===== config.mk =====
export PLATFORM = ihp-sg13g2
export DESIGN_NAME = seg_drive
export DESIGN_NICKNAME = d
export VERILOG_FILES = /design/src/rtl/seg_drive.sv
export SDC_FILE = /design/constraint.sdc
export NUM_CORES = 1
export LEC_CHECK = 0
export ABC_AREA = 1
export BUFFER_PORTS_ARGS = -buffer_cell sg13g2_buf_4
export CORE_MARGIN = 30
export CORE_UTILIZATION = 40
export CTS_CLUSTER_DIAMETER = 30
export DETAILED_ROUTE_END_ITERATION = 10
export SLEW_MARGIN = 20
export SYNTH_ARGS = -nofsm -noshare
export SYNTH_HDL_FRONTEND = slang
export SYNTH_SLANG_ARGS = --single-unit

===== constraint.sdc =====
create_clock -name CLK -period 1.2 [get_ports CLK]
set_input_delay 0 -clock CLK [delete_from_list [all_inputs] [get_ports CLK]]
set_output_delay 0 -clock CLK [all_outputs]
set_load 0.005 [all_outputs]

===== src/rtl/seg_drive.sv =====
// Seven-segment output stage: captures the scanner's digit/glyph, blanks for
// BLANK_CYCLES after every change, decodes the glyph and PWM-gates the pins.
module seg_drive #(
  parameter int unsigned BLANK_CYCLES = 4,
  parameter int unsigned PWM_BITS     = 4
) (
  input  logic                CLK,
  input  logic                RST,
  input  logic [3:0]          dig,
  input  logic [4:0]          num,
  input  logic [PWM_BITS-1:0] bright,
  output logic [3:0]          an,
  output logic [6:0]          seg
);

  typedef enum logic {BLANK, SHOW} state_e;

  localparam logic [7:0]          BCNT_INIT = (BLANK_CYCLES == 0) ? 8'd0 : 8'(BLANK_CYCLES - 1);
  localparam logic [4:0]          NUM_BLANK = 5'd20;
  localparam logic [PWM_BITS-1:0] PWM_MAX   = '1;

  state_e              state_q, state_d;
  logic [7:0]          bcnt_q, bcnt_d;
  logic [3:0]          cap_dig_q, cap_dig_d;
  logic [4:0]          cap_num_q, cap_num_d;
  logic [PWM_BITS-1:0] pwm_cnt_q;
  logic [3:0]          an_q, an_d;
  logic [6:0]          seg_q, seg_d;
  logic                chg;
  logic                pwm_on;

  function automatic logic [6:0] decode(input logic [4:0] code);
    unique case (code)
      5'd0:    decode = 7'h3F;
      5'd1:    decode = 7'h06;
      5'd2:    decode = 7'h5B;
      5'd3:    decode = 7'h4F;
      5'd4:    decode = 7'h66;
      5'd5:    decode = 7'h6D;
      5'd6:    decode = 7'h7D;
      5'd7:    decode = 7'h07;
      5'd8:    decode = 7'h7F;
      5'd9:    decode = 7'h6F;
      5'd10:   decode = 7'h77;
      5'd11:   decode = 7'h7C;
      5'd12:   decode = 7'h39;
      5'd13:   decode = 7'h5E;
      5'd14:   decode = 7'h79;
      5'd15:   decode = 7'h71;
      5'd16:   decode = 7'h40;
      default: decode = 7'h00;
    endcase
  endfunction

  assign chg    = (dig != cap_dig_q) || (num != cap_num_q);
  assign pwm_on = (bright == PWM_MAX) || (pwm_cnt_q < bright);

  // NOTE: every register, including the output pins, takes its reset value
  // asynchronously so the display goes dark the instant RST rises.
  always_ff @(posedge CLK or posedge RST) begin
    if (RST) begin
      state_q   <= BLANK;
      bcnt_q    <= BCNT_INIT;
      cap_dig_q <= 4'b0000;
      cap_num_q <= NUM_BLANK;
      pwm_cnt_q <= '0;
      an_q      <= 4'b0000;
      seg_q     <= 7'h00;
    end else begin
      // NOTE: non-blocking so every register samples pre-edge values.
      state_q   <= state_d;
      bcnt_q    <= bcnt_d;
      cap_dig_q <= cap_dig_d;
      cap_num_q <= cap_num_d;
      pwm_cnt_q <= pwm_cnt_q + 1'b1;
      an_q      <= an_d;
      seg_q     <= seg_d;
    end
  end

  always_comb begin
    // NOTE: defaults first so no path leaves a variable unassigned (no latch).
    state_d   = state_q;
    bcnt_d    = bcnt_q;
    cap_dig_d = cap_dig_q;
    cap_num_d = cap_num_q;
    if (chg) begin
      cap_dig_d = dig;
      cap_num_d = num;
      if (BLANK_CYCLES == 0) begin
        state_d = SHOW;
      end else begin
        state_d = BLANK;
        bcnt_d  = BCNT_INIT;
      end
    end else if (state_q == BLANK) begin
      if (bcnt_q == 8'd0) state_d = SHOW;
      else                bcnt_d  = bcnt_q - 8'd1;
    end
  end

  // Outputs look ahead at next-state so a change darkens the pins on its own edge.
  always_comb begin
    an_d  = 4'b0000;
    seg_d = 7'h00;
    if (state_d == SHOW && $onehot(cap_dig_d) && pwm_on) begin
      an_d  = cap_dig_d;
      seg_d = decode(cap_num_d);
    end
  end

  assign an  = an_q;
  assign seg = seg_q;

endmodule


==> impl_metrics.csv, run 1 <==
group,metric,value,unit
outcome,status,"completed",
sta,fin_skew,0.00432,ns
global_routing,grt_pass1_vias,1328,
setup_path,cp.arrival,1.23,ns
logic_synthesis,syn_area_per_cell,16.2,um2
setup_path,endpoint_kind,"flip-flop",
setup_path,reg2reg_slack,0.06,ns
placement,dp_slack,0.0140,ns
cts,cts_buffers,9,
routing,ant_nets,0,
power,max-vdd-ir-drop,3.59,mV
logic_synthesis,synth_top_area_share,56.3,%
logic_synthesis,synth_area,2870,um2
cts,cts_buffer_depth,2,
cts,clk_pin_slew,0.04,ns
placement,dp_hpwl,3580,um
setup_path,r2r-end,"seg[5]$_DFF_PP0_",
global_routing,antenna_found_initial,0,
routing,drc_errors,0,
logic_synthesis,yosysSeqAreaShare,56.3,%
sta,fin_crit,1.14,ns
logic_synthesis,synthTopCellsByArea,"dfrbpq_1 56%, nand2_1 5.6%, inv_1 5.3%, nand3_1 4.1%, o21ai_1 4.1%",
sta,fanout_violations,0,
sta,slew_headroom,91.2,%
setup_path,ff2ff_path_depth,7,
routing,via_per_inst,5.27,
placement,port_buffers,25,
placement,gp_congestion,0.480,
global_routing,grt_start_max_net_pins,9,
logic_synthesis,synth_cell_types,24,
finish,final_area,3640,um2
job,drv_cap,0,
die,taps,0,
logic_synthesis,synthCells,177,
logic_synthesis,synth-seq-cells,33,
finish,regArea,1620,um2
setup_path,crit_fanout,7,
routing,num_vias,1248,
logic_synthesis,yosys.area.top_type,"dfrbpq_1",
finish,drive_above_1_share,24.1,%
sta,tightest_slew,0.222,ns
global_routing,grt.overflow.total,0,
die,initial_core_util,40.9,%
finish,final.fill_count,402,
power,p_leak,231,nW
routing,drtIter0Drc,40,
sta,setup_viol,0,
setup_path,worstPathRequired,1.29,ns
die,dieArea,20900,um2
sta,rsz0062_at_grt,"true",
die,die_y,145,um
global_routing,grt_first_pass_wirelength,7620,um
setup_path,rr_startpoint,"bcnt_q[1]$_DFFE_PP1P_",
finish,antenna_cells,0,
setup_path,cp_top_family,"simple AND/OR/NAND/NOR gates",
sta,finalWorstSetupSlack,0.0586,ns
routing,routed_wl,4650,um
cts,htree_levels,3,
sta,finalCritPeriodShare,95.1,%
sta,fmax,876,MHz
hold_path,hold_class,"input pin to asynchronous set/reset pin",
routing,routedWlPerCell,19.6,um
sta,slew_viol_final,0,
finish,multi_input_area,1070,um2
setup_path,path_class,"flip-flop to flip-flop",
cts,tritoncts,"done",
setup_path,slowest_stage,"dfrbpq_2",
routing,drt_pre_antenna_iters,4,
die,rows,22,
setup_path,path_buf_inv,1,
logic_synthesis,ys_warn_count,1,
cts,clk_latency,0.22,ns
finish,area_growth_syn_to_layout,26.7,%
cts,cts_root_buf,"buf_4",
sta,fin_tns_setup,0,ns
finish,fin_nets,247,
power,total_power,0.00219,W
power,power_density,601,nW/um2
logic_synthesis,syn-num-nets,192,
sta,finalHoldViolCount,0,
setup_path,cpPeakStageDelay,0.20,ns
setup_path,setup.worst_path.start_class,"flip-flop",
cts,numClockSinks,33,
die,io_pins,26,
die,core_area,7030,um2
setup_path,worstPathCellList,"nand3_1, nor3_2, nand4_1, nand2_2, nand3_1, buf_4, nor3_2",
placement,placed_cell_area,3300,um2
die,die_w,145,um
global_routing,grt_use_total,3.30,%
## cells by family after synthesis
| family | Yosys count | share of synthesized area (%) |
|---|---|---|
| AND/OR/NAND/NOR | 77 | 24.3 |
| XOR/XNOR | 7 | 3.54 |
| buffers and inverters | 32 | 6.82 |
| AO/OA/AOI/OAI | 28 | 9.03 |
| flip-flops | 33 | 56.3 |
## what timing repair did
action,CTS,global route
setup buffers,1,1
endpoints found under the setup margin,2,16
endpoints found under the hold margin,12,0
pin swaps,1,3
hold buffers,8,0
resized for setup,0,8
## where the power goes
group | internal (W) | switching, W
Clock | 0.000292 | 0.000265
Sequential | 0.00149 | 0.00000326
Combinational | 0.0000677 | 0.0000741
## registers in the layout, summed over array words and instances, names as in the netlist
| signal | flops |
|---|---|
| state_q | 1 |
| pwm_cnt_q | 4 |
| an | 4 |
| seg | 7 |
| cap_dig_q | 4 |
| bcnt_q | 8 |
| cap_num_q | 5 |
## metal layers
layer	vias to the layer above	wire length, um	GRT usage, %
Metal5	-	0	0
Metal2	534	2650	8.27
Metal3	2	1990	5.26
Metal1	712	-	-
Metal4	0	14	0
## how the worst max path moves through the flow
stage	slack, ns	to	cells past startpoint	start
3_5_place_dp	0.01	seg[6]$_DFF_PP0_	7	bcnt_q[0]$_DFFE_PP1P_
6_report	0.06	seg[5]$_DFF_PP0_	7	bcnt_q[1]$_DFFE_PP1P_
5_1_grt	-0.09	seg[5]$_DFF_PP0_	8	bcnt_q[2]$_DFFE_PP0P_
2_1_floorplan	0.05	seg[0]$_DFF_PP0_	7	bcnt_q[0]$_DFFE_PP1P_
3_3_place_gp	0.07	bcnt_q[0]$_DFFE_PP1P_	9	cap_num_q[0]$_DFF_PP0_
4_1_cts	0.01	seg[6]$_DFF_PP0_	7	bcnt_q[0]$_DFFE_PP1P_
## cell usage in the layout (no fill, tap or decap)
cell,count
o21ai_1,13
nand2_1,22
nor2_1,16
a22oi_1,3
nor2_2,2
xnor2_1,4
buf_1,10
and2_1,1
dfrbpq_1,30
inv_2,2
nor3_2,9
nand2_2,1
dfrbpq_2,3
or2_1,1
buf_4,36
nor2b_1,2
nand4_1,1
xor2_1,3
nand2b_1,1
nand3_1,13
a21oi_1,12
nor3_1,5
nand3b_1,1
nor2b_2,2
dlygate4sd3_1,8
buf_2,2
inv_1,34
## synthesized netlist by cell type
cell type	instances
dfrbpq_1	33
inv_1	28
nand2_1	22
nor2_1	16
nand3_1	13
o21ai_1	13
a21oi_1	12
nor3_1	7
nor3_2	7
xnor2_1	4
a22oi_1	3
xor2_1	3
buf_4	2
nor2_2	2
nor2b_1	2
nor2b_2	2
and2_1	1
buf_1	1
inv_2	1
nand2_2	1
nand2b_1	1
nand3b_1	1
nand4_1	1
or2_1	1
## through the flow
step	utilization (%)	hold slack, ns	std cells
after CTS	51.3	0.0496	236
after detailed placement	46.9	0.105	211
final	51.8	0.0589	237
after global placement	46.9	0.105	211
after global routing	51.8	0.0441	237
after floorplan	-	0.0322	177
## final cells by class
| type | count | area share (%) |
|---|---|---|
| clock buffers | 9 | 3.59 |
| clock inverters | 7 | 1.05 |
| inverters | 29 | 4.44 |
| multi-input cells | 112 | 29.5 |
| flip-flops and latches | 33 | 44.6 |
| repair buffers | 47 | 16.8 |
## worst register-to-register path, delay by kind of cell, from the launching register on
kind          cells  stage delay [ns]
simple gates      6             0.69
flops             1             0.20
buf+inv           1             0.13
No activity file was read; power rests on OpenSTA's default activity.
==> inputs of run 2 (changes only) <==
==> constraint.sdc (replaced) <==
create_clock -name CLK -period 1.4 [get_ports CLK]
set_input_delay 0 -clock CLK [delete_from_list [all_inputs] [get_ports CLK]]
set_output_delay 0 -clock CLK [all_outputs]
set_load 0.005 [all_outputs]
==> run 2 against run 1 <==
Compared with the run above: sequential power shrank 14%; flip-flop and latch count is the same; global-route usage is essentially flat; die area is the same; wire length grew 0.17%; critical endpoint is now seg[6]$_DFF_PP0_; largest power group unchanged.
==> impl_metrics.csv, run 2 (synthesized netlist as in run 1, its figures left out) <==
group,metric,value,unit
outcome,status,"completed",
setup_path,worstPathCellList,"nand3_1, nor3_2, nand4_1, nand2_2, nand3_1, buf_2, nor3_1",
cts,cts_root_buf,"buf_4",
routing,drt_pre_antenna_iters,4,
global_routing,grt_pass1_vias,1269,
routing,routed_wl,4660,um
placement,port_buffers,25,
sta,finalHoldViolCount,0,
die,core_area,7030,um2
die,die_w,145,um
routing,via_per_inst,5.18,
setup_path,path_class,"flip-flop to flip-flop",
placement,dp_hpwl,3660,um
routing,drtIter0Drc,30,
global_routing,grt_start_max_net_pins,9,
sta,setup_viol,0,
sta,fin_skew,0.00402,ns
setup_path,setup.worst_path.start_class,"flip-flop",
cts,htree_levels,3,
sta,rsz0062_at_grt,"false",
cts,clk_latency,0.22,ns
setup_path,crit_path_frequent_cell,"nand3_1",
cts,cts_buffers,9,
die,rows,22,
routing,drc_errors,0,
placement,gp_congestion,0.479,
cts,cts_buffer_depth,2,
routing,ant_nets,0,
routing,num_vias,1208,
finish,top_register,"bcnt_q",
cts,clk_pin_slew,0.04,ns
setup_path,worstPathRequired,1.48,ns
cts,tritoncts,"done",
finish,finalCoreUtilization,50.7,%
sta,fin_hold_ws,0.0167,ns
global_routing,grt.overflow.total,0,
sta,fin_crit,1.22,ns
cts,post-cts-setup-buffers,0,
setup_path,slowest_stage,"dfrbpq_1",
sta,fmax,816,MHz
finish,layout_common_cells,"35 x inv_1, 34 x buf_4, 33 x dfrbpq_1",
sta,fin_tns_setup,0,ns
setup_path,path_buf_inv,1,
cts,numClockSinks,33,
finish,largest_reg_flops,8,
setup_path,reg2reg_slack,0.18,ns
setup_path,cp_top_family,"simple AND/OR/NAND/NOR gates",
finish,antenna_cells,0,
sta,slew_headroom,91.1,%
power,p_leak,233,nW
global_routing,grt_use_total,3.29,%
setup_path,cpPeakStageDelay,0.21,ns
global_routing,antenna_found_initial,0,
sta,finalCritPeriodShare,87.5,%
power,max-vdd-ir-drop,8.13,mV
finish,drive_above_1_share,20.6,%
die,dieArea,20900,um2
finish,final_common_cell,"inv_1",
finish,area_growth_syn_to_layout,24.1,%
sta,fanout_violations,0,
hold_path,hold_class,"input pin to flip-flop",
sta,tightest_slew,0.222,ns
die,taps,0,
die,initial_core_util,40.9,%
setup_path,crit_fanout,7,
global_routing,grt_first_pass_wirelength,7620,um
die,io_pins,26,
sta,slew_viol_final,0,
power,power_density,526,nW/um2
setup_path,endpoint_kind,"flip-flop",
job,drv_cap,0,
setup_path,cp.arrival,1.30,ns
finish,fin_nets,243,
routing,routedWlPerCell,20.0,um
die,die_y,145,um
==> run 2: cell types whose count changed in the layout (fill, tap and decap cells not counted), moves of 2 or more <==
cell and delta:
dfrbpq_2 -3, nor3_2 -2, nor3_1 +2, dfrbpq_1 +3
buf_4 -2
==> run 2: final timing paths <==
| check | from | cells after the start | to |
|---|---|---|---|
| setup / recovery | bcnt_q[0]$_DFFE_PP1P_ | 7 | seg[6]$_DFF_PP0_ |
| hold / removal | num[0] | 2 | cap_num_q[0]$_DFF_PP0_ |
| setup reg to reg | bcnt_q[0]$_DFFE_PP1P_ | 7 | seg[6]$_DFF_PP0_ |
| hold reg to reg | pwm_cnt_q[0]$_DFF_PP0_ | 1 | pwm_cnt_q[0]$_DFF_PP0_ |
| max in group asynchronous | RST | 3 | cap_num_q[1]$_DFF_PP0_ |
| min in group asynchronous | RST | 2 | an[3]$_DFF_PP0_ |
==> run 2: final cells by class <==
type / instances / area (um2)
sequential: 33 / 1620
multi-input combinational: 112 / 1060
clock inverter: 7 / 38.1
inverter: 29 / 160
timing repair buffer: 43 / 559
fill: 420 / 3460
clock buffer: 9 / 131
==> run 2: power by group <==
part	internal (W)	total (W)	switching, W
Clock	0.000250	0.000482	0.000232
Sequential	0.00127	0.00128	0.00000275
Combinational	0.0000551	0.000116	0.0000613
==> run 2: through the flow <==
step | instances | total power, W | setup WS [ns] | instance area, um2
4_1_cts | 233 | 0.00189 | 0.135 | 3560
6_report | 233 | 0.00187 | 0.175 | 3560
2_1_floorplan | 177 | 0.00135 | 0.249 | 2870
3_3_place_gp | 210 | 0.00140 | 0.234 | 3280
3_5_place_dp | 210 | 0.00140 | 0.193 | 3280
5_1_grt | 233 | 0.00194 | 0.0418 | 3560
==> run 2: repair_timing <==
item,4_1_cts,5_1_grt
gates resized for setup,0,1
hold buffers,7,0
setup endpoints to repair,0,1
endpoints found under the hold margin,11,0
==> run 2: per-layer routing <==
layer	global-route usage, %	wire length [um]	vias up	part of all wire, %
Metal5	0	0	-	0
Metal1	-	-	707	-
Metal3	5.31	1960	8	42
Metal2	8.18	2680	493	58
Metal4	0	18	0	0.39
==> inputs of run 3 (changes only) <==
--- a/config.mk
+++ b/config.mk
@@ -7,10 +7,10 @@
 export LEC_CHECK = 0
 export ABC_AREA = 1
 export BUFFER_PORTS_ARGS = -buffer_cell sg13g2_buf_4
-export CORE_MARGIN = 30
 export CORE_UTILIZATION = 40
 export CTS_CLUSTER_DIAMETER = 30
 export DETAILED_ROUTE_END_ITERATION = 10
+export PLACE_DENSITY = 0.63
 export SLEW_MARGIN = 20
 export SYNTH_ARGS = -nofsm -noshare
 export SYNTH_HDL_FRONTEND = slang
==> run 3 against run 2 <==
Compared with the run above: worst hold slack got worse by 0.0017 ns; via count increased by 7.9%; first-iteration DRC count is 100% higher; clock skew rose by 0.00082 ns; wire length grew 0.66%; critical path type unchanged.
==> impl_metrics.csv, run 3 (synthesized netlist as in run 1, its figures left out) <==
group,metric,value,unit
routing,ant_nets,0,
setup_path,cp.arrival,1.32,ns
sta,tightest_slew,0.227,ns
finish,final_common_cell,"inv_1",
power,pwr-share-comb,6.4,%
setup_path,r2r-end,"seg[6]$_DFF_PP0_",
power,share_seq_of_total_power,67.8,%
hold_path,hold_path_depth,2,
routing,drc_errors,0,
setup_path,slowest_stage,"dfrbpq_1",
hold_path,worst_hold_path.endpoint,"cap_num_q[0]$_DFF_PP0_",
setup_path,rr_startpoint,"bcnt_q[0]$_DFFE_PP1P_",
setup_path,ff2ff_path_depth,7,
finish,largest_reg_flops,8,
die,taps,0,
cts,clk_pin_slew,0.04,ns
sta,finalCritPeriodShare,87.9,%
power,p_leak,230,nW
global_routing,use_metal4,0.100,%
placement,gp_congestion,0.465,
routing,via_per_inst,5.54,
routing,routed_wl,4690,um
die,io_pins,26,
sta,fmax,812,MHz
sta,finalHoldViolCount,0,
sta,fin_crit,1.23,ns
power,p_int,0.00158,W
hold_path,hold_class,"input pin to flip-flop",
sta,setup_viol,0,
power,power_density,526,nW/um2
setup_path,path_class,"flip-flop to flip-flop",
sta,finalWorstSetupSlack,0.169,ns
setup_path,endpoint_kind,"flip-flop",
die,initial_core_util,41.1,%
placement,dp_slack,0.142,ns
setup_path,path_buf_inv,1,
die,dieArea,14300,um2
job,drv_cap,0,
finish,drive_above_1_share,20.4,%
global_routing,metal3_usage,6.84,%
routing,routedWlPerCell,20.0,um
power,p_clk_share,25.8,%
cts,htree_levels,3,
power,max-vdd-ir-drop,4.15,mV
sta,rsz0062_at_grt,"false",
setup_path,setup.worst_path.start_class,"flip-flop",
finish,top_register,"bcnt_q",
global_routing,grt_use_total,4.89,%
setup_path,crit_path_frequent_cell,"nand3_1",
setup_path,worstPathRequired,1.49,ns
die,rows,22,
power,swShare,16.1,%
setup_path,crit_fanout,8,
global_routing,grt_pass1_vias,1291,
routing,drt_pre_antenna_iters,4,
global_routing,grt_start_max_net_pins,9,
finish,antenna_cells,0,
sta,fanout_violations,0,
setup_path,startpoint,"bcnt_q[0]$_DFFE_PP1P_",
global_routing,busiest_layer,"Metal2",
cts,post-cts-setup-buffers,0,
placement,port_buffers,25,
power,power.switching,0.000303,W
die,die_y,120,um
sta,slew_viol_final,0,
setup_path,cpPeakStageDelay,0.22,ns
global_routing,grt_first_pass_wirelength,7530,um
global_routing,grt.overflow.total,0,
finish,area_growth_syn_to_layout,24.6,%
die,die_w,120,um
die,core_area,6990,um2
hold_path,worstHoldStart,"num[0]",
cts,cts_root_buf,"buf_4",
finish,fin_nets,245,
routing,num_vias,1303,
setup_path,worstPathCellList,"nand3_1, nor3_2, nand4_1, nand2_2, nand3_1, buf_2, nor3_1",
global_routing,metal2_usage,13.5,%
finish,layout_common_cells,"35 x inv_1, 34 x buf_4, 33 x dfrbpq_1",
global_routing,antenna_found_initial,0,
cts,cts_buffer_depth,2,
sta,fin_skew,0.00484,ns
sta,slew_headroom,91.0,%
sta,fin_tns_setup,0,ns
setup_path,cp_top_family,"simple AND/OR/NAND/NOR gates",
setup_path,reg2reg_slack,0.17,ns
cts,tritoncts,"done",
outcome,status,"completed",
cts,clk_latency,0.22,ns
cts,numClockSinks,33,
routing,drtIter0Drc,61,
cts,cts_buffers,9,
placement,dp_hpwl,3680,um
[run 3: changes by cell type in the layout (fill, tap and decap cells not counted), sizes merged]
cell,before,now
buf,45,47
[run 3: worst register-to-register path, delay by kind of cell, from the launching register on]
kind	cells	stage delay, ns
simple gates	6	0.72
buf+inv	1	0.16
flops	1	0.22
[run 3: how the worst max path moves through the flow]
stage / to / cells past startpoint
floorplan: seg[0]$_DFF_PP0_ / 7
global placement: seg[6]$_DFF_PP0_ / 7
detailed placement: seg[6]$_DFF_PP0_ / 7
CTS: seg[6]$_DFF_PP0_ / 7
global route: seg[6]$_DFF_PP0_ / 7
finish: seg[6]$_DFF_PP0_ / 7
[run 3: per-layer routing]
| layer | wire, um | vias up |
|---|---|---|
| Metal5 | 0 | - |
| Metal4 | 118 | 0 |
| Metal3 | 1810 | 38 |
| Metal2 | 2760 | 558 |
| Metal1 | - | 707 |
[run 3: stage by stage]
| step | utilization [%] | total power [W] | area (um2) | cells | hold WS (ns) |
|---|---|---|---|---|---|
| after floorplan | - | 0.00135 | 2870 | 177 | 0.0322 |
| after global placement | 47.1 | 0.00140 | 3290 | 212 | 0.102 |
| after detailed placement | 47.1 | 0.00140 | 3290 | 212 | 0.104 |
| after CTS | 51.2 | 0.00190 | 3580 | 235 | 0.00519 |
| after global routing | 51.2 | 0.00195 | 3580 | 235 | 0.00359 |
| final | 51.2 | 0.00188 | 3580 | 235 | 0.0150 |
[run 3: what timing repair did]
item | 4_1_cts | 5_1_grt
endpoints found under the hold margin | 11 | 0
endpoints found under the setup margin | 0 | 7
hold buffers | 7 | 0
gates resized for setup | 0 | 1
[run 3: cell type report]
type	count	area, um2
flip-flops and latches	33	1620
repair buffers	45	573
clock buffers	9	131
clock inverters	7	38.1
multi-input cells	112	1060
fillers	412	3410
inverters	29	160
[run 3: power groups by stage]
stage                     registers (W)  clock network [W]   logic, W
after detailed placement        0.00129                  0   0.000109
after global placement          0.00129                  0   0.000105
after global routing            0.00128           0.000544   0.000134
after floorplan                 0.00129                  0  0.0000607
final                           0.00128           0.000485   0.000121
after CTS                       0.00128           0.000499   0.000121
